$ cat config.mk
export PLATFORM = asap7
export DESIGN_NAME = eth_tx
export DESIGN_NICKNAME = d
export VERILOG_FILES = /design/src/rtl/eth_tx_pkg.sv /design/src/rtl/eth_tx_crc32_dibit.sv /design/src/rtl/eth_tx.sv
export SDC_FILE = /design/constraint.sdc
export NUM_CORES = 1
export LEC_CHECK = 0
export BUFFER_PORTS_ARGS = -buffer_cell BUFx2_ASAP7_75t_R
export CAP_MARGIN = 20
export CORE_MARGIN = 0.75
export CORE_UTILIZATION = 55
export CORNER = BC
export CTS_CLUSTER_DIAMETER = 40
export CTS_CLUSTER_SIZE = 10
export DETAILED_ROUTE_END_ITERATION = 12
export GPL_TIMING_DRIVEN = 0
export MAX_ROUTING_LAYER = M5
export PLACE_DENSITY = 0.8
export SLEW_MARGIN = 20
export SYNTH_ARGS = -nofsm -noshare
export SYNTH_HDL_FRONTEND = slang
export SYNTH_SLANG_ARGS = --single-unit
$ cat constraint.sdc
# times in ps, capacitances in fF
create_clock -name clk -period 540 [get_ports clk]
set_input_delay 27 -clock clk [delete_from_list [all_inputs] [get_ports clk]]
set_output_delay 27 -clock clk [all_outputs]
set_load 2 [all_outputs]
$ cat src/rtl/eth_tx_pkg.sv
// Shared definitions for the RMII transmit path: FSM states, framing bytes
// and CRC-32 constants.
package eth_tx_pkg;

    typedef enum logic [2:0] {
        IDLE,
        PREAMBLE,
        SFD,
        PAYLOAD,
        PAD,
        FCS,
        IFG
    } eth_tx_state_e;

    localparam logic [7:0]  ETH_PREAMBLE_BYTE = 8'h55;
    localparam logic [7:0]  ETH_SFD           = 8'hD5;
    localparam logic [31:0] ETH_CRC_POLY      = 32'hEDB88320;
    localparam logic [31:0] ETH_CRC_INIT      = 32'hFFFFFFFF;

endpackage

$ cat src/rtl/eth_tx_crc32_dibit.sv
// Combinational reflected CRC-32 step over one dibit, bit 0 first.
// Shared with the receive-side checksum block.
module eth_tx_crc32_dibit
    import eth_tx_pkg::*;
(
    input  logic [31:0] i_crc,
    input  logic [1:0]  i_dibit,
    output logic [31:0] o_crc
);

    logic [31:0] w_c0;
    logic [31:0] w_c1;

    assign w_c0  = (i_crc[0] ^ i_dibit[0]) ? ((i_crc >> 1) ^ ETH_CRC_POLY) : (i_crc >> 1);
    assign w_c1  = (w_c0[0] ^ i_dibit[1]) ? ((w_c0 >> 1) ^ ETH_CRC_POLY) : (w_c0 >> 1);
    assign o_crc = w_c1;

endmodule

$ cat src/rtl/eth_tx.sv
// RMII transmit MAC: wraps a byte stream with preamble, SFD, zero padding,
// FCS and inter-frame gap, emitting one LSB-first dibit per clock.
module eth_tx
    import eth_tx_pkg::*;
#(
    parameter int MIN_FRAME_BYTES = 60,
    parameter int IFG_CYCLES      = 48
) (
    input  logic       clk,
    input  logic       rst,
    input  logic       axiiv,
    input  logic [7:0] axiid,
    input  logic       axiilast,
    output logic       axiir,
    output logic       txen,
    output logic [1:0] txd,
    output logic       busy,
    output logic       underrun
);

    // Handshake: a byte moves only on a cycle where axiiv and axiir are both
    // high; axiir is raised for exactly the final dibit of the current byte.

    localparam logic [7:0]  IFG_LAST = 8'(IFG_CYCLES - 1);
    localparam logic [11:0] MIN_B    = 12'(MIN_FRAME_BYTES);

    eth_tx_state_e r_state;
    logic [1:0]    r_d;
    logic [7:0]    r_cnt;
    logic [7:0]    r_sh;
    logic [31:0]   r_fcs;
    logic          r_last;
    logic [10:0]   r_bytes;
    logic [31:0]   r_crc;
    logic          r_axiir;
    logic          r_txen;
    logic [1:0]    r_txd;
    logic          r_busy;
    logic          r_underrun;

    logic [1:0]    w_crc_dibit;
    logic [31:0]   w_crc_next;
    logic [1:0]    w_d_nxt;
    logic [10:0]   w_bytes_inc;
    logic [11:0]   w_diff;
    logic          w_short;

    eth_tx_crc32_dibit u_crc (
        .i_crc   (r_crc),
        .i_dibit (w_crc_dibit),
        .o_crc   (w_crc_next)
    );

    // The CRC advances on the edge that puts a payload or pad dibit on txd.
    always_comb begin
        w_crc_dibit = 2'b00;
        case (r_state)
            SFD:     w_crc_dibit = axiid[1:0];
            PAYLOAD: w_crc_dibit = (r_d != 2'd3) ? r_sh[1:0] :
                                   (r_last ? 2'b00 : axiid[1:0]);
            default: w_crc_dibit = 2'b00;
        endcase
    end

    assign w_d_nxt     = r_d + 2'd1;
    assign w_bytes_inc = (r_bytes == 11'h7FF) ? r_bytes : r_bytes + 11'd1;
    assign w_diff      = {1'b0, r_bytes} - MIN_B;
    assign w_short     = w_diff[11];

    always_ff @(posedge clk or negedge rst) begin
        if (!rst) begin
            r_state    <= IDLE;
            r_d        <= 2'd0;
            r_cnt      <= 8'd0;
            r_sh       <= 8'd0;
            r_fcs      <= 32'd0;
            r_last     <= 1'b0;
            r_bytes    <= 11'd0;
            r_crc      <= ETH_CRC_INIT;
            r_axiir    <= 1'b0;
            r_txen     <= 1'b0;
            r_txd      <= 2'b00;
            r_busy     <= 1'b0;
            r_underrun <= 1'b0;
        end else begin
            r_axiir    <= 1'b0;
            r_underrun <= 1'b0;
            case (r_state)
                IDLE: begin
                    r_txen <= 1'b0;
                    r_txd  <= 2'b00;
                    if (axiiv) begin
                        r_state <= PREAMBLE;
                        r_cnt   <= 8'd0;
                        r_bytes <= 11'd0;
                        r_txen  <= 1'b1;
                        r_txd   <= ETH_PREAMBLE_BYTE[1:0];
                        r_busy  <= 1'b1;
                    end
                end
                PREAMBLE: begin
                    if (r_cnt == 8'd27) begin
                        r_state <= SFD;
                        r_d     <= 2'd0;
                        r_txd   <= ETH_SFD[1:0];
                    end else begin
                        r_cnt <= r_cnt + 8'd1;
                        r_txd <= ETH_PREAMBLE_BYTE[1:0];
                    end
                end
                SFD, PAYLOAD: begin
                    if (r_d != 2'd3) begin
                        r_d <= w_d_nxt;
                        if (r_state == SFD) begin
                            r_txd <= ETH_SFD[{w_d_nxt, 1'b0} +: 2];
                            r_axiir <= (r_d == 2'd2);
                        end else begin
                            r_txd   <= r_sh[1:0];
                            r_sh    <= r_sh >> 2;
                            r_crc   <= w_crc_next;
                            r_axiir <= (r_d == 2'd2) && !r_last;
                        end
                    end else if (r_state == SFD || !r_last) begin
                        if (axiiv) begin
                            r_state <= PAYLOAD;
                            r_d     <= 2'd0;
                            r_txd   <= axiid[1:0];
                            r_sh    <= {2'b00, axiid[7:2]};
                            r_last  <= axiilast;
                            r_bytes <= w_bytes_inc;
                            r_crc   <= w_crc_next;
                        end else begin
                            // Source starved on a fetch: abandon the frame without FCS.
                            r_underrun <= 1'b1;
                            r_state    <= IFG;
                            r_cnt      <= 8'd0;
                            r_txen     <= 1'b0;
                            r_txd      <= 2'b00;
                            r_crc      <= ETH_CRC_INIT;
                        end
                    end else if (w_short) begin
                        r_state <= PAD;
                        r_d     <= 2'd0;
                        r_txd   <= 2'b00;
                        r_bytes <= w_bytes_inc;
                        r_crc   <= w_crc_next;
                    end else begin
                        r_state <= FCS;
                        r_cnt   <= 8'd0;
                        r_txd   <= ~r_crc[1:0];
                        r_fcs   <= (~r_crc) >> 2;
                    end
                end
                PAD: begin
                    if (r_d != 2'd3) begin
                        r_d   <= w_d_nxt;
                        r_txd <= 2'b00;
                        r_crc <= w_crc_next;
                    end else if (w_short) begin
                        r_d     <= 2'd0;
                        r_txd   <= 2'b00;
                        r_bytes <= w_bytes_inc;
                        r_crc   <= w_crc_next;
                    end else begin
                        r_state <= FCS;
                        r_cnt   <= 8'd0;
                        r_txd   <= ~r_crc[1:0];
                        r_fcs   <= (~r_crc) >> 2;
                    end
                end
                FCS: begin
                    if (r_cnt == 8'd15) begin
                        r_state <= IFG;
                        r_cnt   <= 8'd0;
                        r_txen  <= 1'b0;
                        r_txd   <= 2'b00;
                        r_crc   <= ETH_CRC_INIT;
                    end else begin
                        r_cnt <= r_cnt + 8'd1;
                        r_txd <= r_fcs[1:0];
                        r_fcs <= r_fcs >> 2;
                    end
                end
                IFG: begin
                    r_crc <= ETH_CRC_INIT;
                    if (r_cnt == IFG_LAST) begin
                        if (axiiv) begin
                            r_state <= PREAMBLE;
                            r_cnt   <= 8'd0;
                            r_bytes <= 11'd0;
                            r_txen  <= 1'b1;
                            r_txd   <= ETH_PREAMBLE_BYTE[1:0];
                        end else begin
                            r_state <= IDLE;
                            r_busy  <= 1'b0;
                        end
                    end else begin
                        r_cnt <= r_cnt + 8'd1;
                    end
                end
                default: r_state <= IDLE;
            endcase
        end
    end

    assign axiir    = r_axiir;
    assign txen     = r_txen;
    assign txd      = r_txd;
    assign busy     = r_busy;
    assign underrun = r_underrun;

endmodule

==> metrics.yaml, run 1 <==
max_slew_margin: 0.7279
hp-start: "axiid[5]"
syn_to_final_growth_pct: 11.63
async_reset_ff_frac: 1.000
clk_latency_ps: 53
cts_setup_buffers: 0
fin_skew_ps: 5.339
worst_hold_path.num_cells: 4
firstDrtPassIters: 4
cts-root-buf: "BUFx4"
reg2reg_from: "r_bytes[7]"
worstPathMaxFanout: 10
fmax_mhz: 3571
drive_above_1_share: 0.3448
drtAntennaViolNets: 0
wl_per_cell_um: 2.249
timing.rr.end: "r_crc[30]"
grt_pass1_wl_um: 3356
clockBufferDepth: 2
min_to: "r_sh[3]"
via_per_inst: 7.831
rsz0062_at_grt: "no"
synth_top_flop_cell: "DFFASRHQNx1"
mostFrequentLayoutCells: "99 x DFFASRHQNx1, 99 x TIEHIx1, 95 x NAND2x1, 83 x OA21x2, 60 x AO21x1"
cts_buffers: 9
synth_cell_types: 44
finalSetupTns_ps: 0
critPathKind: "reg2reg"
synth_warnings: 1
min_period_ps: 280.0
dr.first_iter.drc_count: 274
required_ps: 578
syn_area_per_cell_sq_um: 0.1418
die_w_um: 14.93
cts.repair.resized: 0
maxSlewViolCount: 0
htreeDepth: 3
grt_pass1_vias: 6685
antenna_cells: 0
p_leak_nw: 73.01
netlist_area_sq_um: 99.25
start_kind: "flop"
final_hold_viol_count: 0
hp-class: "in2reg"
clk_pin_slew_ps: 21
dp_hpwl_um: 1591
fill_cells: 879
grt.overflow.total: 0
die_h_um: 14.93
start_util: 0.5602
setup_ws_ps: 260.0
period_share: 0.5186
ys_seq_area_frac: 0.3781
layout.nets: 848
pre_cts_ws_ps: 266.8
grt_max_degree: 38
setup_viol: 0
die_area_sq_um: 223.0
cts_tree: "done"
gp_congestion: 0.6635
p_per_area_nw_per_um2: 3450
wirelength_um: 2112
rows: 49
pin_count: 18
ff2ff_path_depth: 8
r2r_setup_slack_ps: 260
track_usage: 0.1523
syn_inst: 700
cts_sinks: 99
cp.arrival_ps: 318
worstSetupEndpointType: "flop"
io_buffers: 17
ys_ff_latch: 99
max_cap_violations: 0
coreArea_sq_um: 177.2
drcViolationCount: 0
vias: 7353
worstMarginPinSlew_ps: 87.08
outcome: "completed"
vdd_drop_max_mv: 2.095
metal layers:
metal,vias up,wire [um],track usage
M7,-,0,-
M6,0,0,-
M5,0,47,0.02702
M4,39,199,0.02713
M3,510,1144,0.2524
M2,4108,720,0.2604
M1,2696,-,-
kinds of logic (layout without fill, tap and decap cells):
kind of cell    Yosys count  count (layout)  synth area share
buf+inv                  79             122           0.05362
simple gates            217             217            0.2008
flops                    99              99            0.3781
compound gates          274             274            0.3183
xor+xnor                 30              30           0.04863
other cells               1              99         0.0004407
Yosys cell counts, drive strengths merged (4+ instances only):
library cell / n / area (sq um)
AND3: 23 / 2.012
AO21: 60 / 5.249
OA211: 27 / 3.149
OR2: 7 / 0.6124
AND2: 31 / 2.829
AO32: 11 / 1.283
NAND2: 97 / 8.602
XNOR2: 20 / 3.222
DFFASRHQN: 99 / 37.53
OR4: 16 / 1.706
OA21: 83 / 8.471
AO221: 17 / 2.479
OA31: 7 / 1.531
OR3: 20 / 1.881
OAI21: 8 / 0.9331
AOI21: 27 / 3.149
INV: 38 / 1.677
OA222: 7 / 1.225
AOI22: 14 / 2.041
AO22: 5 / 0.6561
BUF: 41 / 3.645
NOR2: 18 / 1.633
XOR2: 10 / 1.604
OAI22: 4 / 0.5832
how the worst max path moves through the flow:
stage	start	slack [ps]	end	cells after the start
after global placement	r_state[2]	271	r_fcs[13]	9
after floorplan	r_state[2]	289	r_fcs[20]	9
after CTS	r_state[2]	262	r_fcs[11]	9
after global routing	r_bytes[7]	252	r_crc[30]	8
final	r_bytes[7]	260	r_crc[30]	8
after detailed placement	r_state[2]	267	r_fcs[11]	9
registers in the layout, summed over array words and instances (netlist names), 2 cells and up:
signal and flops:
r_crc 32, r_d 2, r_sh 6, r_cnt 8, r_state 3, r_bytes 11, r_fcs 30, txd 2
critical path, stage by stage, from the launching register on:
cell	delay, ps
DFFASRHQNx1	59
AND5x1	45
NAND2x1	33
AND2x2	32
AND2x2	24
AO21x1	17
BUFx3	20
AO32x1	26
INVx1	6
through the flow:
stage / hold slack, ps / instance area (sq um) / std cells / total power, W / utilization
floorplan: 1.208 / 103.5 / 798 / 0.0002025 / -
global placement: 38.67 / 107.6 / 913 / 0.0002112 / 0.6075
detailed placement: 36.73 / 108.3 / 915 / 0.0002130 / 0.6112
CTS: 1.478 / 110.7 / 938 / 0.0003832 / 0.6249
global route: 0.1663 / 110.8 / 939 / 0.0003935 / 0.6253
finish: 3.020 / 110.8 / 939 / 0.0003823 / 0.6253
what timing repair did:
item | in CTS | in global routing
endpoints found under the setup margin | 0 | 0
endpoints found under the hold margin | 22 | 1
hold buffers | 7 | 1
power by group:
group	internal, W	switching [W]
clock network	0.0000820	0.0000920
logic	0.00000480	0.0000145
registers	0.000189	0
total	0.000276	0.000106
layout make-up:
cell class,count,area [sq um],share of cell area
timing repair buffer,27,2.479,0.02237
multi-input combinational,521,56.35,0.5086
inverter,38,1.677,0.01513
tie,99,4.330,0.03908
buffer,41,3.645,0.03290
sequential,99,37.53,0.3387
clock inverter,2,0.1750,0.001579
tap,98,2.858,0.02579
clock buffer,14,1.750,0.01579
No activity file was read; power rests on OpenSTA's default activity.
==> inputs of run 2 (changes only) <==
clock period = 260 ps   (was 540 ps; I/O delays follow)
==> run 2 against run 1 <==
Utilization grew 2.2 points. Hold slack lost 0.62 ps. Design area grew 3.6%. Highest routed layer unchanged.
==> metrics.yaml, run 2 (synthesis gave the netlist of run 1 again) <==
antenna_cells: 0  # unchanged
largest_reg_flops: 32  # unchanged
outcome: "completed"
cp_common_cell: "OR4x1"
seqPwrFrac: 0.491  # -0.003
setup_ws_ps: 5.807  # -254.2 ps
design_area_sq_um: 114.7  # +3.6%
vdd_drop_max_mv: 4.625  # +120%
rows: 49  # unchanged
worstPathMaxFanout: 7  # -3
start_kind: "flop"
cp.arrival_ps: 290  # -28 ps
die_area_sq_um: 223.0  # unchanged
wirelength_um: 2164  # +2.5%
track_usage: 0.1542  # +0.001881
clk_latency_ps: 52  # about the same
grt.overflow.total: 0  # unchanged
utilization: 0.6476  # +0.02230
period_share: 0.9777  # +0.4591
cts-root-buf: "BUFx4"
pre_cts_ws_ps: -13.21  # -280.0 ps
maxSlewViolCount: 0  # unchanged
grt_pass1_wl_um: 3398  # +1.3%
worstSetupEndpointType: "flop"
critPathMaxStageDelay_ps: 55  # -4 ps
wl_per_cell_um: 2.222  # -1.2%
hold_slack_ps: 2.395  # -0.6246 ps
start_util: 0.5602  # unchanged
multi_input_area_sq_um: 56.98  # +1.1%
cts_buffers: 9  # unchanged
htreeDepth: 3  # unchanged
io_buffers: 17  # unchanged
slowest_stage: "DFFASRHQNx1"
mostFrequentLayoutCells: "99 x DFFASRHQNx1, 99 x TIEHIx1, 92 x NAND2x1, 83 x OA21x2, 59 x AO21x1"
critPathKind: "reg2reg"
setup_viol: 0  # unchanged
grt_pass1_vias: 6850  # +2.5%
top_register: "r_crc"
swShare: 0.2801  # +0.001609
max_cap_violations: 0  # unchanged
vias: 7632  # +3.8%
die_w_um: 14.93  # unchanged
required_ps: 296  # -282 ps
placed_area_sq_um: 108.3  # unchanged
hp-class: "in2reg"
dp_hpwl_um: 1591  # unchanged
reg_top3: "r_crc (32), r_fcs (30), r_bytes (11)"
fmax_mhz: 3934  # +10%
power.switching_w: 0.0002237  # +110%
p_leak_nw: 78.44  # +7.4%
clk_pin_slew_ps: 23  # +2 ps
pwr-share-comb: 0.054  # +0.003
pin_count: 18  # unchanged
regArea_sq_um: 37.53  # unchanged
grt_max_degree: 38  # unchanged
max_slew_margin: 0.6301  # -0.09782
p_per_area_nw_per_um2: 6960  # +100%
clkPwrFrac: 0.455  # about the same
p_total_w: 0.0007987  # +110%
die_h_um: 14.93  # unchanged
clockBufferDepth: 2  # unchanged
firstDrtPassIters: 4  # unchanged
dr.first_iter.drc_count: 248  # -9.5%
via_per_inst: 7.836  # about the same
coreArea_sq_um: 177.2  # unchanged
path_delay_family: "simple AND/OR/NAND/NOR gates"
worstMarginPinSlew_ps: 118.4  # +31.30 ps
final_hold_viol_count: 0  # unchanged
min_period_ps: 254.2  # -25.84 ps
internal-power_w: 0.0005749  # +110%
gp_congestion: 0.6635  # unchanged
fin_skew_ps: 5.455  # +0.1159 ps
drive_above_1_share: 0.3801  # +0.03531
drtAntennaViolNets: 0  # unchanged
cts_sinks: 99  # unchanged
path_cells: "OR3x1 -> OR4x1 -> OR4x1 -> OA211x2 -> AND3x1 -> NAND2x2 -> AO221x1"
fill_cells: 860  # -2.2%
drcViolationCount: 0  # unchanged
critical_path_buf_inv_count: 0  # -2
syn_to_final_growth_pct: 15.62
layout.nets: 883  # +4.1%
cts_tree: "done"
[run 2: changes by cell type in the layout (fill, tap and decap cells not counted), moves of 2 or more]
cell,before,now
BUFx3,8,31
BUFx2,50,56
AND2x2,29,27
BUFx6f,6,12
NAND2x2,2,5
AND2x4,2,4
NAND2x1,95,92
[run 2: power by group through the flow]
stage	logic (W)	clock network [W]	registers [W]
final	0.0000432	0.000363	0.000392
after detailed placement	0.0000368	0	0.000406
after global placement	0.0000320	0	0.000406
after floorplan	0.0000148	0	0.000406
after CTS	0.0000422	0.000364	0.000393
after global routing	0.0000463	0.000382	0.000392
[run 2: per-layer routing]
metal / vias to the layer above / part of all wire / wire length (um) / GRT usage
M7: - / 0 / 0 / -
M6: 0 / 0 / 0 / -
M5: 0 / 0.019 / 42 / 0.02721
M4: 42 / 0.092 / 199 / 0.02660
M3: 520 / 0.55 / 1189 / 0.2607
M2: 4305 / 0.34 / 733 / 0.2583
M1: 2765 / - / - / -
[run 2: path summary, 6_finish.rpt]
check / startpoint / endpoint / slack [ps] / cells after the start
max in group asynchronous: rst / r_crc[14] / 173 / 5
max: r_cnt[1] / r_cnt[7] / 6 / 7
max reg2reg: r_cnt[1] / r_cnt[7] / 6 / 7
min: axiid[3] / r_sh[1] / 2 / 5
min reg2reg: r_sh[3] / r_sh[3] / 39 / 1
min in group asynchronous: rst / r_bytes[2] / 6 / 5
[run 2: what timing repair did]
action                                 4_1_cts  5_1_grt
pin swaps                                    5        5
setup buffers                               17        9
endpoints found under the hold margin       34        0
resized for setup                           12       10
hold buffers                                18        0
setup endpoints to repair                   56       44
[run 2: through the flow]
| step | std cells | TNS, ps |
|---|---|---|
| after floorplan | 798 | 0 |
| after global placement | 913 | -266.3 |
| after detailed placement | 915 | -426.3 |
| after CTS | 965 | 0 |
| after global routing | 974 | -0.4090 |
| final | 974 | 0 |
[run 2: layout make-up]
cell class	count	area share
sequential	99	0.3271
clock buffer	14	0.01525
inverter	38	0.01461
timing repair buffer	63	0.04879
clock inverter	2	0.001525
multi-input combinational	521	0.4966
buffer	40	0.03354
tap	98	0.02490
tie	99	0.03774
[run 2: worst register-to-register path, stage delays in order (launching register included)]
cell,delay [ps]
DFFASRHQNx1,55
OR3x1,26
OR4x1,32
OR4x1,29
OA211x2,34
AND3x1,22
NAND2x2,18
AO221x1,24
==> inputs of run 3 (changes only) <==
--- a/config.mk
+++ b/config.mk
@@ -14,5 +14,4 @@
 export CTS_CLUSTER_SIZE = 10
 export DETAILED_ROUTE_END_ITERATION = 12
-export GPL_TIMING_DRIVEN = 0
 export MAX_ROUTING_LAYER = M5
 export PLACE_DENSITY = 0.8
==> constraint.sdc (replaced) <==
# times in ps, capacitances in fF
create_clock -name clk -period 255 [get_ports clk]
set_input_delay 38.25 -clock clk [delete_from_list [all_inputs] [get_ports clk]]
set_output_delay 38.25 -clock clk [all_outputs]
set_load 2 [all_outputs]
==> run 3 against run 2 <==
Hold slack better by 3.0 ps. Sequential power up 2%. Utilization down 1.8 points. Die area is the same. Register-to-register slack got worse by 5 ps. Combinational power fell by 14%. Clock power rose by 10%. Count of clock-buffer cells in the layout is 1 higher.
==> metrics.yaml, run 3 (synthesis gave the netlist of run 1 again) <==
outcome: "completed"
timing.rr.end: "r_crc[8]"
vias: 7406  # -3.0%
start_util: 0.5602  # unchanged
critical_path_buf_inv_count: 2  # +2
track_usage: 0.1496  # -0.004521
start_kind: "flop"
max_slew_margin: 0.5973  # -0.03282
vdd_drop_max_mv: 4.541  # -1.8%
die_w_um: 14.93  # unchanged
antenna_cells: 0  # unchanged
cts-root-buf: "BUFx4"
wl_per_cell_um: 2.197  # -1.1%
hp-class: "in2reg"
reg_top3: "r_crc (32), r_fcs (30), r_bytes (11)"
clk_pin_slew_ps: 24  # about the same
reg2reg_from: "r_cnt[0]"
grt_pass1_vias: 6804  # -0.67%
pre_cts_ws_ps: 2.251  # +15.46 ps
drtAntennaViolNets: 0  # unchanged
firstDrtPassIters: 4  # unchanged
grt_pass1_wl_um: 3358  # -1.2%
slowest_stage: "DFFASRHQNx1"
setup_ws_ps: 1.107  # -4.700 ps
cts_sinks: 99  # unchanged
wl_m2_um: 748  # +2.0%
coreArea_sq_um: 177.2  # unchanged
critPathKind: "reg2reg"
htreeDepth: 3  # unchanged
die_h_um: 14.93  # unchanged
path_delay_family: "simple AND/OR/NAND/NOR gates"
worstSetupEndpointType: "flop"
critPathMaxStageDelay_ps: 51  # -4 ps
required_ps: 292  # -5 ps
die_area_sq_um: 223.0  # unchanged
top_register: "r_crc"
worstMarginPinSlew_ps: 128.9  # +10.50 ps
path_cells: "OR4x2 -> BUFx3 -> OR3x2 -> NAND2x2 -> OAI21x1 -> BUFx6f -> NAND2x1 -> OA31x2"
setup_viol: 0  # unchanged
r2r_setup_slack_ps: 1  # -5 ps
via_per_inst: 7.879  # +0.55%
fill_cells: 841  # -2.2%
worstPathMaxFanout: 25  # +18
final_hold_viol_count: 0  # unchanged
cts_buffers: 9  # unchanged
endpoint: "r_crc[8]"
clk_latency_ps: 51  # about the same
drcViolationCount: 0  # unchanged
cts_tree: "done"
rows: 49  # unchanged
gp_congestion: 0.6674  # +0.59%
cp.arrival_ps: 291  # about the same
p_leak_nw: 75.03  # -4.3%
clockBufferDepth: 2  # unchanged
fin_skew_ps: 5.796  # +0.3408 ps
period_share: 0.9957  # +0.01799
grt.overflow.total: 0  # unchanged
largest_reg_flops: 32  # unchanged
max_cap_violations: 0  # unchanged
pin_count: 18  # unchanged
mostFrequentLayoutCells: "99 x DFFASRHQNx1, 99 x TIEHIx1, 94 x NAND2x1, 83 x OA21x2, 59 x AO21x1"
cp_num_cells: 8  # +1
layout.nets: 849  # -3.9%
p_total_w: 0.0008373  # +4.8%
dp_hpwl_um: 1527  # -4.0%
min_period_ps: 253.9  # -0.3004 ps
dr.first_iter.drc_count: 335  # +35%
drive_above_1_share: 0.3539  # -0.02622
fmax_mhz: 3939  # +0.12%
crit_path_start: "r_cnt[0]"
ff2ff_path_depth: 8  # +1
p_per_area_nw_per_um2: 7510  # +7.9%
io_buffers: 17  # unchanged
grt_max_degree: 59  # +55%
finalSetupTns_ps: 0  # unchanged
wirelength_um: 2065  # -4.6%
wl_m4_um: 199  # unchanged
syn_to_final_growth_pct: 12.34
maxSlewViolCount: 0  # unchanged
m3WireLength_um: 1071  # -9.9%
-- run 3: cell types whose count changed in the layout (fill, tap and decap cells not counted), sizes merged --
cell,delta
INV,-1
BUF,-33
-- run 3: routing by layer --
metal / part of all wire / global-route usage
M6: 0 / -
M2: 0.36 / 0.2667
M7: 0 / -
M5: 0.022 / 0.02426
M3: 0.52 / 0.2423
M4: 0.096 / 0.02502
-- run 3: cell type report --
type                    count  area [sq um]  area share
multi-input cells         521         56.59      0.5075
repair buffers             69         6.357     0.05702
flip-flops and latches     99         37.53      0.3366
clock inverters             1        0.1021   0.0009154
inverters                  38         1.691     0.01517
tie cells                  99         4.330     0.03884
well taps                  98         2.858     0.02563
clock buffers              15         2.041     0.01831
-- run 3: repair_timing --
item,in CTS,in global routing
setup buffers,1,0
pin swaps,0,1
hold buffers,1,0
endpoints found under the hold margin,1,0
cloned,0,0
gates resized for setup,0,8
endpoints found under the setup margin,9,35
-- run 3: stage by stage --
stage	cells	instance area (sq um)	hold slack (ps)	util
2_1_floorplan	798	103.5	12.46	-
3_5_place_dp	922	108.9	39.23	0.6147
3_3_place_gp	922	108.9	38.92	0.6147
4_1_cts	940	111.2	5.680	0.6277
6_report	940	111.5	5.348	0.6293
5_1_grt	940	111.5	4.275	0.6293
-- run 3: worst min-delay path by stage --
stage	from	endpoint	slack, ps	cells after the start
after floorplan	rst	r_crc[0]	12	0
after global placement	r_sh[3]	r_sh[3]	39	1
after detailed placement	r_sh[3]	r_sh[3]	39	1
after CTS	axiid[7]	r_sh[5]	6	3
after global routing	axiid[7]	r_sh[5]	4	3
final	axiid[7]	r_sh[5]	5	3
-- run 3: report_power, final --
group	switching [W]	leakage (nW)	internal [W]
Combinational	0.0000300	61.9	0.00000698
Clock	0.000193	1.80	0.000207
Sequential	0	11.3	0.000400
-- run 3: worst reg2reg max path, stage by stage, from the launching register on --
cell and delay, ps:
DFFASRHQNx1 51, OR4x2 36, BUFx3 18, OR3x2 32, NAND2x2 15, OAI21x1 13
BUFx6f 21, NAND2x1 34, OA31x2 22
